### src/rtl/tt_pkg.sv
// Shared definitions for the truth-table sweeper: controller states and
// the number of input vectors a three-input block exposes.
package tt_pkg;

  typedef enum logic [1:0] {
    IDLE = 2'd0,
    RUN  = 2'd1,
    DONE = 2'd2
  } state_e;

  localparam int VEC_COUNT = 8;
  localparam int IDX_W     = $clog2(VEC_COUNT);

endpackage

### src/rtl/tt_sweeper.sv
// Drives all eight {a,b,c} input combinations into a three-input block, holds
// each for DWELL cycles, then compares the x/y responses against expected tables.
module tt_sweeper
  import tt_pkg::*;
#(
  parameter int unsigned DWELL = 20,
  parameter logic [7:0]  EXP_X = 8'h96,
  parameter logic [7:0]  EXP_Y = 8'hE8
) (
  input  logic       clk,
  input  logic       rst_n,
  input  logic       start,
  output logic       a,
  output logic       b,
  output logic       c,
  input  logic       x,
  input  logic       y,
  output logic       busy,
  output logic       done,
  output logic       pass,
  output logic [3:0] err_count,
  output logic [2:0] first_fail_idx
);

  localparam int             CNT_W    = $clog2(DWELL);
  localparam logic [CNT_W-1:0] CNT_LAST = CNT_W'(DWELL - 1);
  localparam logic [IDX_W-1:0] IDX_LAST = IDX_W'(VEC_COUNT - 1);

  if (DWELL < 2 || DWELL > 255) begin : g_bad_dwell
    $error("tt_sweeper: DWELL must be in 2..255");
  end

  state_e           state;
  logic [IDX_W-1:0] idx;
  logic [CNT_W-1:0] cnt;
  logic             mismatch;

  // Either output differing makes the whole vector a single mismatch.
  assign mismatch = (x != EXP_X[idx]) || (y != EXP_Y[idx]);

  // idx is a flop and already reads 0 in IDLE and 7 in DONE, so it doubles
  // as the registered stimulus without a separate copy.
  assign {a, b, c} = idx;
  assign pass      = done && (err_count == 4'd0);

  // NOTE: all state here uses non-blocking assignments so every flop samples
  // pre-edge values; blocking would make err_count see this edge's idx update.
  always_ff @(posedge clk or negedge rst_n) begin
    if (!rst_n) begin
      state          <= IDLE;
      idx            <= '0;
      cnt            <= '0;
      busy           <= 1'b0;
      done           <= 1'b0;
      err_count      <= 4'd0;
      first_fail_idx <= 3'd0;
    end else begin
      case (state)
        IDLE, DONE: begin
          if (start) begin
            state          <= RUN;
            idx            <= '0;
            cnt            <= '0;
            busy           <= 1'b1;
            done           <= 1'b0;
            err_count      <= 4'd0;
            first_fail_idx <= 3'd0;
          end
        end

        RUN: begin
          if (cnt == CNT_LAST) begin
            if (mismatch) begin
              // At most eight vectors per sweep, so four bits never wrap.
              err_count <= err_count + 4'd1;
              if (err_count == 4'd0) first_fail_idx <= idx;
            end
            if (idx == IDX_LAST) begin
              state <= DONE;
              busy  <= 1'b0;
              done  <= 1'b1;
            end else begin
              idx <= idx + 1'b1;
              cnt <= '0;
            end
          end else begin
            cnt <= cnt + 1'b1;
          end
        end

        default: begin
          state <= IDLE;
          idx   <= '0;
          cnt   <= '0;
          busy  <= 1'b0;
          done  <= 1'b0;
        end
      endcase
    end
  end

endmodule

### config.mk
export PLATFORM = ihp-sg13g2
export DESIGN_NAME = tt_sweeper
export DESIGN_NICKNAME = d
export VERILOG_FILES = /design/src/rtl/tt_pkg.sv /design/src/rtl/tt_sweeper.sv
export SDC_FILE = /design/constraint.sdc
export NUM_CORES = 1
export LEC_CHECK = 0
export ABC_AREA = 1
export BUFFER_PORTS_ARGS = -buffer_cell sg13g2_buf_2
export CAP_MARGIN = 20
export CORE_UTILIZATION = 35
export DETAILED_ROUTE_END_ITERATION = 16
export GPL_TIMING_DRIVEN = 0
export PLACE_DENSITY = 0.62
export SYNTH_ARGS = -nofsm -noshare
export SYNTH_HDL_FRONTEND = slang
export SYNTH_SLANG_ARGS = --single-unit
### constraint.sdc
create_clock -name clk -period 1.3 [get_ports clk]
set_clock_uncertainty 0.2 [all_clocks]
set_input_delay 0.065 -clock clk [delete_from_list [all_inputs] [get_ports clk]]
set_output_delay 0.065 -clock clk [all_outputs]
set_load 0.005 [all_outputs]
==> results of run 1 <==
cells by family (layout without fill, tap and decap cells):
| kind of cell | after synthesis | after routing | share of synthesized area [%] |
|---|---|---|---|
| AO/OA/AOI/OAI | 19 | 19 | 10.2 |
| XOR/XNOR | 5 | 5 | 4.20 |
| buffers and inverters | 18 | 57 | 5.88 |
| flip-flops | 17 | 17 | 48.2 |
| AND/OR/NAND/NOR | 65 | 65 | 31.5 |
repair_timing:
item	4_1_cts	5_1_grt
hold buffers	2	0
hold endpoints to repair	5	0
resized for setup	0	5
setup buffers	0	9
setup endpoints to repair	0	13
layer usage:
layer,track usage (%),share of wire (%)
Metal5,0,0
Metal3,7.32,45
Metal2,9.20,53
Metal4,0,2.0
final cells by class:
class	instances	area [um2]	area share, %
clock buffers	5	72.6	3.45
multi-input cells	89	800	38.1
repair buffers	31	276	13.1
inverters	17	94.3	4.49
flip-flops and latches	17	836	39.8
plain buffers	1	7.26	0.345
clock inverters	3	16.3	0.777
synth_stat cells (all sizes together):
master / n
a21oi: 3
buf: 1
xor2: 1
nor2: 14
xnor2: 4
a21o: 1
nand2: 37
inv: 17
o21ai: 15
nand4: 4
nand3b: 1
dfrbpq: 17
nor2b: 4
nand2b: 1
nand3: 4
power by group through the flow:
| stage | clock (mW) | sequential [mW] | combinational (mW) |
|---|---|---|---|
| 2_1_floorplan | 0 | 1.06 | 0.378 |
| 3_3_place_gp | 0 | 1.07 | 0.529 |
| 3_5_place_dp | 0 | 1.08 | 0.544 |
| 4_1_cts | 0.289 | 1.07 | 0.551 |
| 5_1_grt | 0.320 | 1.09 | 0.666 |
| 6_report | 0.278 | 1.07 | 0.585 |
state kept, by name (all words and copies together), names as in the netlist:
| register | cells |
|---|---|
| busy | 1 |
| first_fail_idx | 3 |
| done | 1 |
| err_count | 4 |
| idx | 3 |
| cnt | 5 |
critical path: cells and delay by family (launching register included):
kind | cells | cell delay, ns
AND/OR/NAND/NOR | 7 | 0.53
flip-flops | 1 | 0.20
buffers and inverters | 2 | 0.13
AO/OA/AOI/OAI | 1 | 0.04
stage by stage:
stage                     instance area (um2)  hold slack, ns
after floorplan                          1730         -0.0380
after global placement                   1880          0.0789
after detailed placement                 1900          0.0545
after CTS                                2020          0.0897
after global routing                     2100          0.0817
final                                    2100          0.0687
worst max-delay path by stage:
| stage | startpoint | end | slack (ns) | cells past startpoint |
|---|---|---|---|---|
| after floorplan | cnt[0] | err_count[1] | 0.18 | 8 |
| after global placement | cnt[0] | err_count[3] | 0.04 | 8 |
| after detailed placement | cnt[0] | err_count[3] | 0.02 | 8 |
| after CTS | cnt[0] | err_count[3] | 0.004 | 8 |
| after global routing | cnt[2] | idx[1] | -0.02 | 10 |
| final | cnt[1] | idx[1] | 0.08 | 10 |
==> results.sh, run 1 <==
export IMPL_dieHeight_um=105
export IMPL_core_um2=4740
export IMPL_r2r_slack_ns=0.08
export IMPL_wire_per_inst_um=18.2
export IMPL_worst_slew_pin_slew_ns=0.239
export IMPL_final_core_utilization_pct=44.4
export IMPL_final_cell_mix="29 x nand2_1, 19 x inv_1, 18 x buf_2"
export IMPL_core_rowCount=18
export IMPL_hold_path_startpoint="y"
export IMPL_wl_metal2_mm=1.57
export IMPL_yosysSeqAreaShare_pct=48.2
export IMPL_instances_no_fill=163
export IMPL_ir_drop_uv=11000
export IMPL_yosysWarningCount=1
export IMPL_power_mw=1.94
export IMPL_drtIter0Drc=46
export IMPL_insertion_delay_ns=0.19
export IMPL_rr_startpoint="cnt[1]"
export IMPL_worstSetupPathType="register to register"
export IMPL_die_width_um=105
export IMPL_cts_sinks=17
export IMPL_hold_path_class="input pin to register"
export IMPL_clockBufferDepth=2
export IMPL_cts_made_buffers=5
export IMPL_hold_violations=0
export IMPL_syn2layout_area_growth_pct=21.7
export IMPL_dr_pass1_iters=4
export IMPL_period_share_pct=93.8
export IMPL_die_area_um2=11100
export IMPL_overflow=0
export IMPL_ys_types=19
export IMPL_worstHoldEndpoint="first_fail_idx[2]"
export IMPL_initial_core_util_pct=36.5
export IMPL_path_max_fanout=5
export IMPL_p_clk_share_pct=14.4
export IMPL_pre_cts_slack_ns=0.0210
export IMPL_cts_root_buf="buf_4"
export IMPL_fillCellCount=302
export IMPL_drt_total_wl_mm=2.97
export IMPL_via_count=848
export IMPL_wl_metal3_mm=1.34
export IMPL_reg2reg_depth=10
export IMPL_slew_headroom_pct=90.5
export IMPL_antennaDiodeCount=0
export IMPL_pwr_share_seq_pct=55.4
export IMPL_end_kind="register"
export IMPL_pwr_share_comb_pct=30.2
export IMPL_globalRouteTotalUtil_pct=4.08
export IMPL_drv_cap=0
export IMPL_place_hpwl_mm=2.26
export IMPL_switching_power_uw=536
export IMPL_setup_tns_ns=0
export IMPL_leakage_nw=173
export IMPL_switching_share_pct=27.7
export IMPL_gp_routability_congestion=0.497
export IMPL_yosys_area_top_type="dfrbpq_1"
export IMPL_cts_tree="done"
export IMPL_crit_top_cell="nand2_2"
export IMPL_slowest_delay_ns=0.20
export IMPL_postSynthAreaPerCell_um2=13.9
export IMPL_min_path_cells=6
export IMPL_required_ns=1.16
export IMPL_ys_top_cells_by_area="dfrbpq_1 48%, nand2_1 13%, o21ai_1 7.9%"
export IMPL_slowest_stage="dfrbpq_1"
export IMPL_nWellTaps=0
export IMPL_postRouteAntennaNets=0
export IMPL_layout_commonest_cell="nand2_1"
export IMPL_grt_antenna_before_repair=0
export IMPL_setup_viol=0
export IMPL_ys_seq_elements=17
export IMPL_finalMaxSlewViolations=0
export IMPL_start_kind="register"
export IMPL_grt_max_degree=9
export IMPL_place_inst=144
export IMPL_vias_per_cell=5.20
export IMPL_finalCriticalPeriod_ns=1.22
export IMPL_fin_ws_ns=0.0811
export IMPL_final_layout_size_suffix_gt1_share_pct=23.3
export IMPL_numPortBuffers=17
export IMPL_synth_cells=124
export IMPL_dr_wl_metal4_um=60
export IMPL_final_nets=167
export IMPL_drc=0
export IMPL_htree_levels=2
export IMPL_power_density_nw_per_um2=920
export IMPL_path_clk_slew_ns=0.04
export IMPL_ios=18
export IMPL_syn_area_um2=1730
export IMPL_worstPathArrival_ns=1.08
export IMPL_yosys_area_top_type_share_pct=48.2
export IMPL_grt_pass1_vias=835
export IMPL_grt_first_pass_wirelength_mm=4.75
export IMPL_p_int_mw=1.40
export IMPL_drv_fanout=0
export IMPL_crit_chain="nand2_2, nor2b_2, nand2_2, inv_1, nand3_1, nand2_2, inv_1, nand2_2, nand2_1, o21ai_1"
export IMPL_status="finished, final reports clean"
export IMPL_r2r_end="idx[1]"
export IMPL_syn_nets=129
export IMPL_clock_fmax_ghz=0.820
Note: power is estimated with default switching activity, not from simulation.
==> run 2: changes to the inputs <==
--- a/config.mk
+++ b/config.mk
@@ -5,13 +5,12 @@
 export SDC_FILE = /design/constraint.sdc
 export NUM_CORES = 1
 export LEC_CHECK = 0
-export ABC_AREA = 1
 export BUFFER_PORTS_ARGS = -buffer_cell sg13g2_buf_2
 export CAP_MARGIN = 20
 export CORE_UTILIZATION = 35
 export DETAILED_ROUTE_END_ITERATION = 16
 export GPL_TIMING_DRIVEN = 0
-export PLACE_DENSITY = 0.62
+export PLACE_DENSITY = 0.61
 export SYNTH_ARGS = -nofsm -noshare
 export SYNTH_HDL_FRONTEND = slang
 export SYNTH_SLANG_ARGS = --single-unit
==> run 2 against run 1 <==
The flow now finishes with violations (setup timing). Critical endpoint is now err_count[1]. Largest power group unchanged. Register-to-register slack worse by 0.09 ns. Critical path type unchanged. Clock-buffer cell count unchanged. First-iteration DRC count up 85%.
==> results.sh, run 2 <==
export IMPL_power_density_nw_per_um2=434
export IMPL_worstPathArrival_ns=1.19
export IMPL_yosys_area_top_type="dfrbpq_1"
export IMPL_dr_pass1_iters=4
export IMPL_place_hpwl_mm=2.51
export IMPL_layout_commonest_cell="buf_2"
export IMPL_path_max_fanout=5
export IMPL_wl_metal2_mm=1.85
export IMPL_htree_levels=2
export IMPL_worst_hold_slack_ns=0.127
export IMPL_rr_startpoint="idx[0]"
export IMPL_r2r_end="err_count[1]"
export IMPL_worstSetupPathType="register to register"
export IMPL_drv_cap=0
export IMPL_end_kind="register"
export IMPL_insertion_delay_ns=0.19
export IMPL_numPortBuffers=17
export IMPL_cp_startpoint="idx[0]"
export IMPL_grt_pass1_vias=896
export IMPL_wl_metal3_mm=1.39
export IMPL_netlist_top_cells_count="17 x dfrbpq_1, 11 x o21ai_1, 7 x and2_1, 7 x nand3_1"
export IMPL_grt_first_pass_wirelength_mm=5.33
export IMPL_path_clk_slew_ns=0.04
export IMPL_drt_total_wl_mm=3.40
export IMPL_period_share_pct=101
export IMPL_syn_nets=118
export IMPL_core_um2=4900
export IMPL_finalMaxSlewViolations=0
export IMPL_cp_endpoint="err_count[1]"
export IMPL_yosysSeqAreaShare_pct=45.3
export IMPL_via_count=948
export IMPL_vias_per_cell=5.85
export IMPL_largest_register="cnt"
export IMPL_worst_slew_pin_slew_ns=0.227
export IMPL_reg_largest_list="cnt: 5 flops, err_count: 4 flops"
export IMPL_yosysWarningCount=1
export IMPL_die_area_um2=11600
export IMPL_grt_max_degree=9
export IMPL_postRouteAntennaNets=0
export IMPL_grt_antenna_before_repair=0
export IMPL_final_nets=166
export IMPL_leakage_nw=173
export IMPL_setup_viol=2
export IMPL_die_width_um=108
export IMPL_initial_core_util_pct=37.6
export IMPL_core_rowCount=18
export IMPL_drtIter0Drc=85
export IMPL_min_path_cells=1
export IMPL_final_layout_size_suffix_gt1_share_pct=26.5
export IMPL_globalRouteTotalUtil_pct=4.40
export IMPL_start_kind="register"
export IMPL_yosys_area_top_type_share_pct=45.3
export IMPL_slew_headroom_pct=90.9
export IMPL_ys_types=29
export IMPL_final_cell_mix="22 x buf_2, 15 x buf_1, 11 x o21ai_1, 11 x dfrbpq_1, 9 x inv_1"
export IMPL_largest_register_ffs=5
export IMPL_violations="setup timing"
export IMPL_ir_drop_uv=2900
export IMPL_dieHeight_um=108
export IMPL_antennaDiodeCount=0
export IMPL_drv_fanout=0
export IMPL_cts_sinks=17
export IMPL_nWellTaps=0
export IMPL_synth_cells=113
export IMPL_drc=0
export IMPL_instances_no_fill=162
export IMPL_hold_violations=0
export IMPL_rsz0062_at_grt="yes"
export IMPL_synth_flop_cell="dfrbpq_1"
export IMPL_hold_path_class="register to register"
export IMPL_overflow=0
export IMPL_wire_per_inst_um=21.0
export IMPL_pre_cts_slack_ns=-0.236
export IMPL_finalCriticalPeriod_ns=1.31
export IMPL_status="complete, but fails checks"
export IMPL_cts_tree="done"
export IMPL_cts_root_buf="buf_4"
export IMPL_yosysMostFrequentCell="dfrbpq_1"
export IMPL_syn2layout_area_growth_pct=28.6
export IMPL_syn_area_um2=1840
export IMPL_postSynthAreaPerCell_um2=16.3
export IMPL_clock_fmax_ghz=0.762
export IMPL_required_ns=1.18
export IMPL_clockBufferDepth=2
export IMPL_place_inst=135
export IMPL_ys_seq_elements=17
export IMPL_cts_made_buffers=5
export IMPL_reg2reg_depth=8
export IMPL_ys_top_cells_by_area="dfrbpq_1 45%, mux2_1 5.9%, o21ai_1 5.4%"
export IMPL_ios=18
export IMPL_r2r_slack_ns=-0.01
export IMPL_fin_ws_ns=-0.0115
export IMPL_gp_routability_congestion=0.449
export IMPL_power_mw=1.03
export IMPL_dr_wl_metal4_um=160
-- run 2: cell count changes after synthesis, moves of 4 or more --
| cell | before | now |
|---|---|---|
| nand2_1 | 30 | 5 |
| inv_1 | 16 | 6 |
| a21o_1 | 1 | 5 |
| nand2_2 | 7 | 0 |
| o21ai_1 | 15 | 11 |
| nor2_1 | 13 | 4 |
| and2_1 | 0 | 7 |
| mux2_1 | 0 | 6 |
| or2_1 | 0 | 4 |
| nand2b_1 | 1 | 6 |
-- run 2: worst min path at each step --
stage / start / end / slack (ns)
after floorplan: rst_n / busy / -0.04
after global placement: first_fail_idx[2] / first_fail_idx[2] / 0.10
after detailed placement: rst_n / err_count[2] / 0.06
after CTS: cnt[1] / cnt[1] / 0.13
after global routing: cnt[0] / cnt[0] / 0.15
final: cnt[0] / cnt[0] / 0.13
-- run 2: kinds of logic (layout without fill, tap and decap cells) --
group	after synthesis	after routing	share of synthesized area [%]
mux	6	6	5.92
compound gates	27	27	15.2
flops	17	17	45.3
xor+xnor	4	4	3.16
buf+inv	11	60	6.02
simple gates	48	48	24.5
-- run 2: power by group --
group / internal, mW / switching (mW) / total (mW)
clock network: 0.148 / 0.126 / 0.274
logic: 0.0277 / 0.0242 / 0.0519
registers: 0.696 / 0.00569 / 0.702
total: 0.872 / 0.155 / 1.03
-- run 2: per-stage QoR --
step                      utilization (%)  instance area (um2)  TNS [ns]
after floorplan                         -                 1840         0
after global placement               40.7                 1990    -0.302
after detailed placement             41.4                 2030     -1.05
after CTS                            46.0                 2250         0
after global routing                 48.3                 2370    -0.268
final                                48.3                 2370   -0.0224
-- run 2: worst max-delay path, stage by stage, from the launching register on --
cell and delay (ns):
dfrbpq_2 0.19, buf_8 0.08, or2_2 0.13, o21ai_1 0.11, a221oi_1 0.09, buf_2 0.11
buf_2 0.08, o21ai_1 0.09, a21o_1 0.12
-- run 2: timing repair --
| item | 4_1_cts | 5_1_grt |
|---|---|---|
| setup buffers | 7 | 10 |
| hold buffers | 2 | 0 |
| hold endpoints to repair | 5 | 0 |
| resized for setup | 10 | 9 |
| setup endpoints to repair | 9 | 8 |
| cloned | 0 | 0 |
| pin swaps | 5 | 10 |
-- run 2: area by class of cell --
class / count / area [um2]
buffer: 5 / 78.0
clock buffer: 5 / 72.6
inverter: 6 / 32.7
multi-input combinational: 85 / 900
clock inverter: 3 / 16.3
fill: 294 / 2530
sequential: 17 / 844
timing repair buffer: 41 / 423
-- run 2: per-layer routing --
metal | track usage, % | part of all wire (%)
Metal5 | 0 | 0
Metal2 | 11.6 | 54
Metal4 | 0.170 | 4.7
Metal3 | 6.49 | 41
==> run 3: changes to the inputs <==
--- a/config.mk
+++ b/config.mk
@@ -8,6 +8,7 @@
 export BUFFER_PORTS_ARGS = -buffer_cell sg13g2_buf_2
 export CAP_MARGIN = 20
 export CORE_UTILIZATION = 35
+export CTS_BUF_LIST = sg13g2_buf_8 sg13g2_buf_16
 export DETAILED_ROUTE_END_ITERATION = 16
 export GPL_TIMING_DRIVEN = 0
 export PLACE_DENSITY = 0.61
==> run 3 against run 2 <==
Sequential power hardly changed. Via count is 0.53% higher. Clock-buffer cell count stayed put. The run still ends with setup timing unresolved. Global-route usage is 0.092 points higher. Wire length is 2.5% higher. Non-clock buffer count is 5 lower. First-iteration DRC count is 2.4% lower. Total power is 16% higher. Final area is 0.46% higher.
==> results.sh, run 3 (synthesis gave the netlist of run 2 again) <==
export IMPL_postRouteAntennaNets=0
export IMPL_cts_sinks=17
export IMPL_power_density_nw_per_um2=501
export IMPL_ios=18
export IMPL_hold_path_startpoint="start"
export IMPL_nWellTaps=0
export IMPL_grt_antenna_before_repair=0
export IMPL_drtIter0Drc=83
export IMPL_path_clk_slew_ns=0.03
export IMPL_clock_fmax_ghz=0.765
export IMPL_switching_power_uw=177
export IMPL_slowest_delay_ns=0.19
export IMPL_place_hpwl_mm=2.51
export IMPL_finalMaxSlewViolations=0
export IMPL_final_cell_mix="23 x buf_2, 11 x o21ai_1, 11 x dfrbpq_1"
export IMPL_grt_max_degree=9
export IMPL_highest_layer="Metal4"
export IMPL_end_kind="register"
export IMPL_via_count=953
export IMPL_vias_per_cell=6.07
export IMPL_p_clk_share_pct=36.7
export IMPL_globalRouteTotalUtil_pct=4.49
export IMPL_period_share_pct=100
export IMPL_rsz0062_at_grt="yes"
export IMPL_core_rowCount=18
export IMPL_pwr_share_comb_pct=4.2
export IMPL_largest_register_ffs=5
export IMPL_worst_hold_slack_ns=0.0162
export IMPL_reg2reg_depth=8
export IMPL_hold_path_class="input pin to register"
export IMPL_drv_fanout=0
export IMPL_initial_core_util_pct=37.6
export IMPL_finalInstanceArea_um2=2380
export IMPL_largest_register="cnt"
export IMPL_cts_made_buffers=5
export IMPL_worstHoldEndpoint="busy"
export IMPL_syn2layout_area_growth_pct=29.2
export IMPL_final_nets=161
export IMPL_wire_per_inst_um=22.2
export IMPL_cp_startpoint="idx[0]"
export IMPL_start_kind="register"
export IMPL_violations="setup timing"
export IMPL_slew_headroom_pct=90.4
export IMPL_leakage_nw=174
export IMPL_numPortBuffers=17
export IMPL_finalCriticalPeriod_ns=1.31
export IMPL_layout_commonest_cell="buf_2"
export IMPL_slowest_stage="dfrbpq_2"
export IMPL_wl_metal2_mm=1.83
export IMPL_min_path_cells=3
export IMPL_switching_share_pct=14.9
export IMPL_r2r_end="err_count[1]"
export IMPL_reg_largest_list="cnt: 5 flops, err_count: 4 flops"
export IMPL_grt_pass1_vias=903
export IMPL_gp_routability_congestion=0.449
export IMPL_place_inst=135
export IMPL_insertion_delay_ns=0.14
export IMPL_grt_first_pass_wirelength_mm=5.42
export IMPL_status="complete, but fails checks"
export IMPL_hold_violations=0
export IMPL_overflow=0
export IMPL_antennaDiodeCount=0
export IMPL_instances_no_fill=157
export IMPL_r2r_slack_ns=-0.006
export IMPL_worstPathArrival_ns=1.13
export IMPL_drt_total_wl_mm=3.48
export IMPL_setup_viol=2
export IMPL_fin_ws_ns=-0.00646
export IMPL_ir_drop_uv=3630
export IMPL_rr_startpoint="idx[0]"
export IMPL_dieHeight_um=108
export IMPL_crit_chain="buf_8, or2_2, o21ai_1, a221oi_1, buf_2, buf_2, o21ai_1, a21o_1"
export IMPL_drv_cap=0
export IMPL_die_area_um2=11600
export IMPL_place_area_um2=2030
export IMPL_dr_wl_metal4_um=266
export IMPL_core_um2=4900
export IMPL_worstSetupPathType="register to register"
export IMPL_worst_slew_pin_slew_ns=0.240
export IMPL_required_ns=1.13
export IMPL_die_width_um=108
export IMPL_final_layout_size_suffix_gt1_share_pct=28.0
export IMPL_wl_metal3_mm=1.39
export IMPL_path_max_fanout=5
export IMPL_cts_tree="done"
export IMPL_htree_levels=2
export IMPL_p_int_mw=1.01
export IMPL_dr_pass1_iters=4
export IMPL_drc=0
export IMPL_cts_root_buf="buf_8"
export IMPL_clockBufferDepth=2
export IMPL_pwr_share_seq_pct=59.1
==> run 3: metrics by stage <==
step | power (mW) | worst slack (ns) | utilization [%] | setup TNS (ns)
2_1_floorplan | 0.725 | 0.0405 | - | 0
3_3_place_gp | 0.749 | -0.0819 | 40.7 | -0.302
3_5_place_dp | 0.752 | -0.236 | 41.4 | -1.05
4_1_cts | 1.20 | 0.00264 | 46.5 | 0
5_1_grt | 1.23 | -0.0965 | 48.5 | -0.176
6_report | 1.19 | -0.00646 | 48.5 | -0.00876
==> run 3: worst max-delay path by stage <==
| stage | slack [ns] | endpoint | cells after the start |
|---|---|---|---|
| floorplan | 0.04 | err_count[3] | 6 |
| global placement | -0.08 | err_count[3] | 6 |
| detailed placement | -0.24 | err_count[3] | 6 |
| CTS | 0.003 | err_count[3] | 7 |
| global route | -0.1 | err_count[1] | 8 |
| finish | -0.006 | err_count[1] | 8 |
==> run 3: cell type report <==
class                      instances  area, um2
timing repair buffer              36        379
clock inverter                     3       16.3
sequential                        17        844
fill                             288       2520
clock buffer                       5        118
inverter                           6       32.7
multi-input combinational         85        900
buffer                             5       87.1
==> run 3: repair_timing <==
action / in CTS / in global routing
hold buffers: 1 / 0
setup endpoints to repair: 9 / 16
setup buffers: 8 / 5
pin swaps: 6 / 9
gates cloned: 0 / 0
resized for setup: 9 / 12
endpoints found under the hold margin: 2 / 0
==> run 3: critical path, delay by kind of cell (launching register included) <==
kind | cells | cell delay [ns]
flops | 1 | 0.19
simple gates | 1 | 0.13
buf+inv | 3 | 0.27
compound gates | 4 | 0.41
==> run 3: power by group through the flow <==
stage | registers, mW | clock network, mW | logic, mW
after floorplan | 0.707 | 0 | 0.0185
after global placement | 0.707 | 0 | 0.0424
after detailed placement | 0.707 | 0 | 0.0447
after CTS | 0.703 | 0.450 | 0.0498
after global routing | 0.705 | 0.472 | 0.0563
final | 0.704 | 0.437 | 0.0504
==> run 3: metal layers <==
layer / global-route usage, % / up-vias
Metal5: 0 / -
Metal1: - / 492
Metal4: 0.170 / 0
Metal2: 12.0 / 420
Metal3: 6.49 / 41
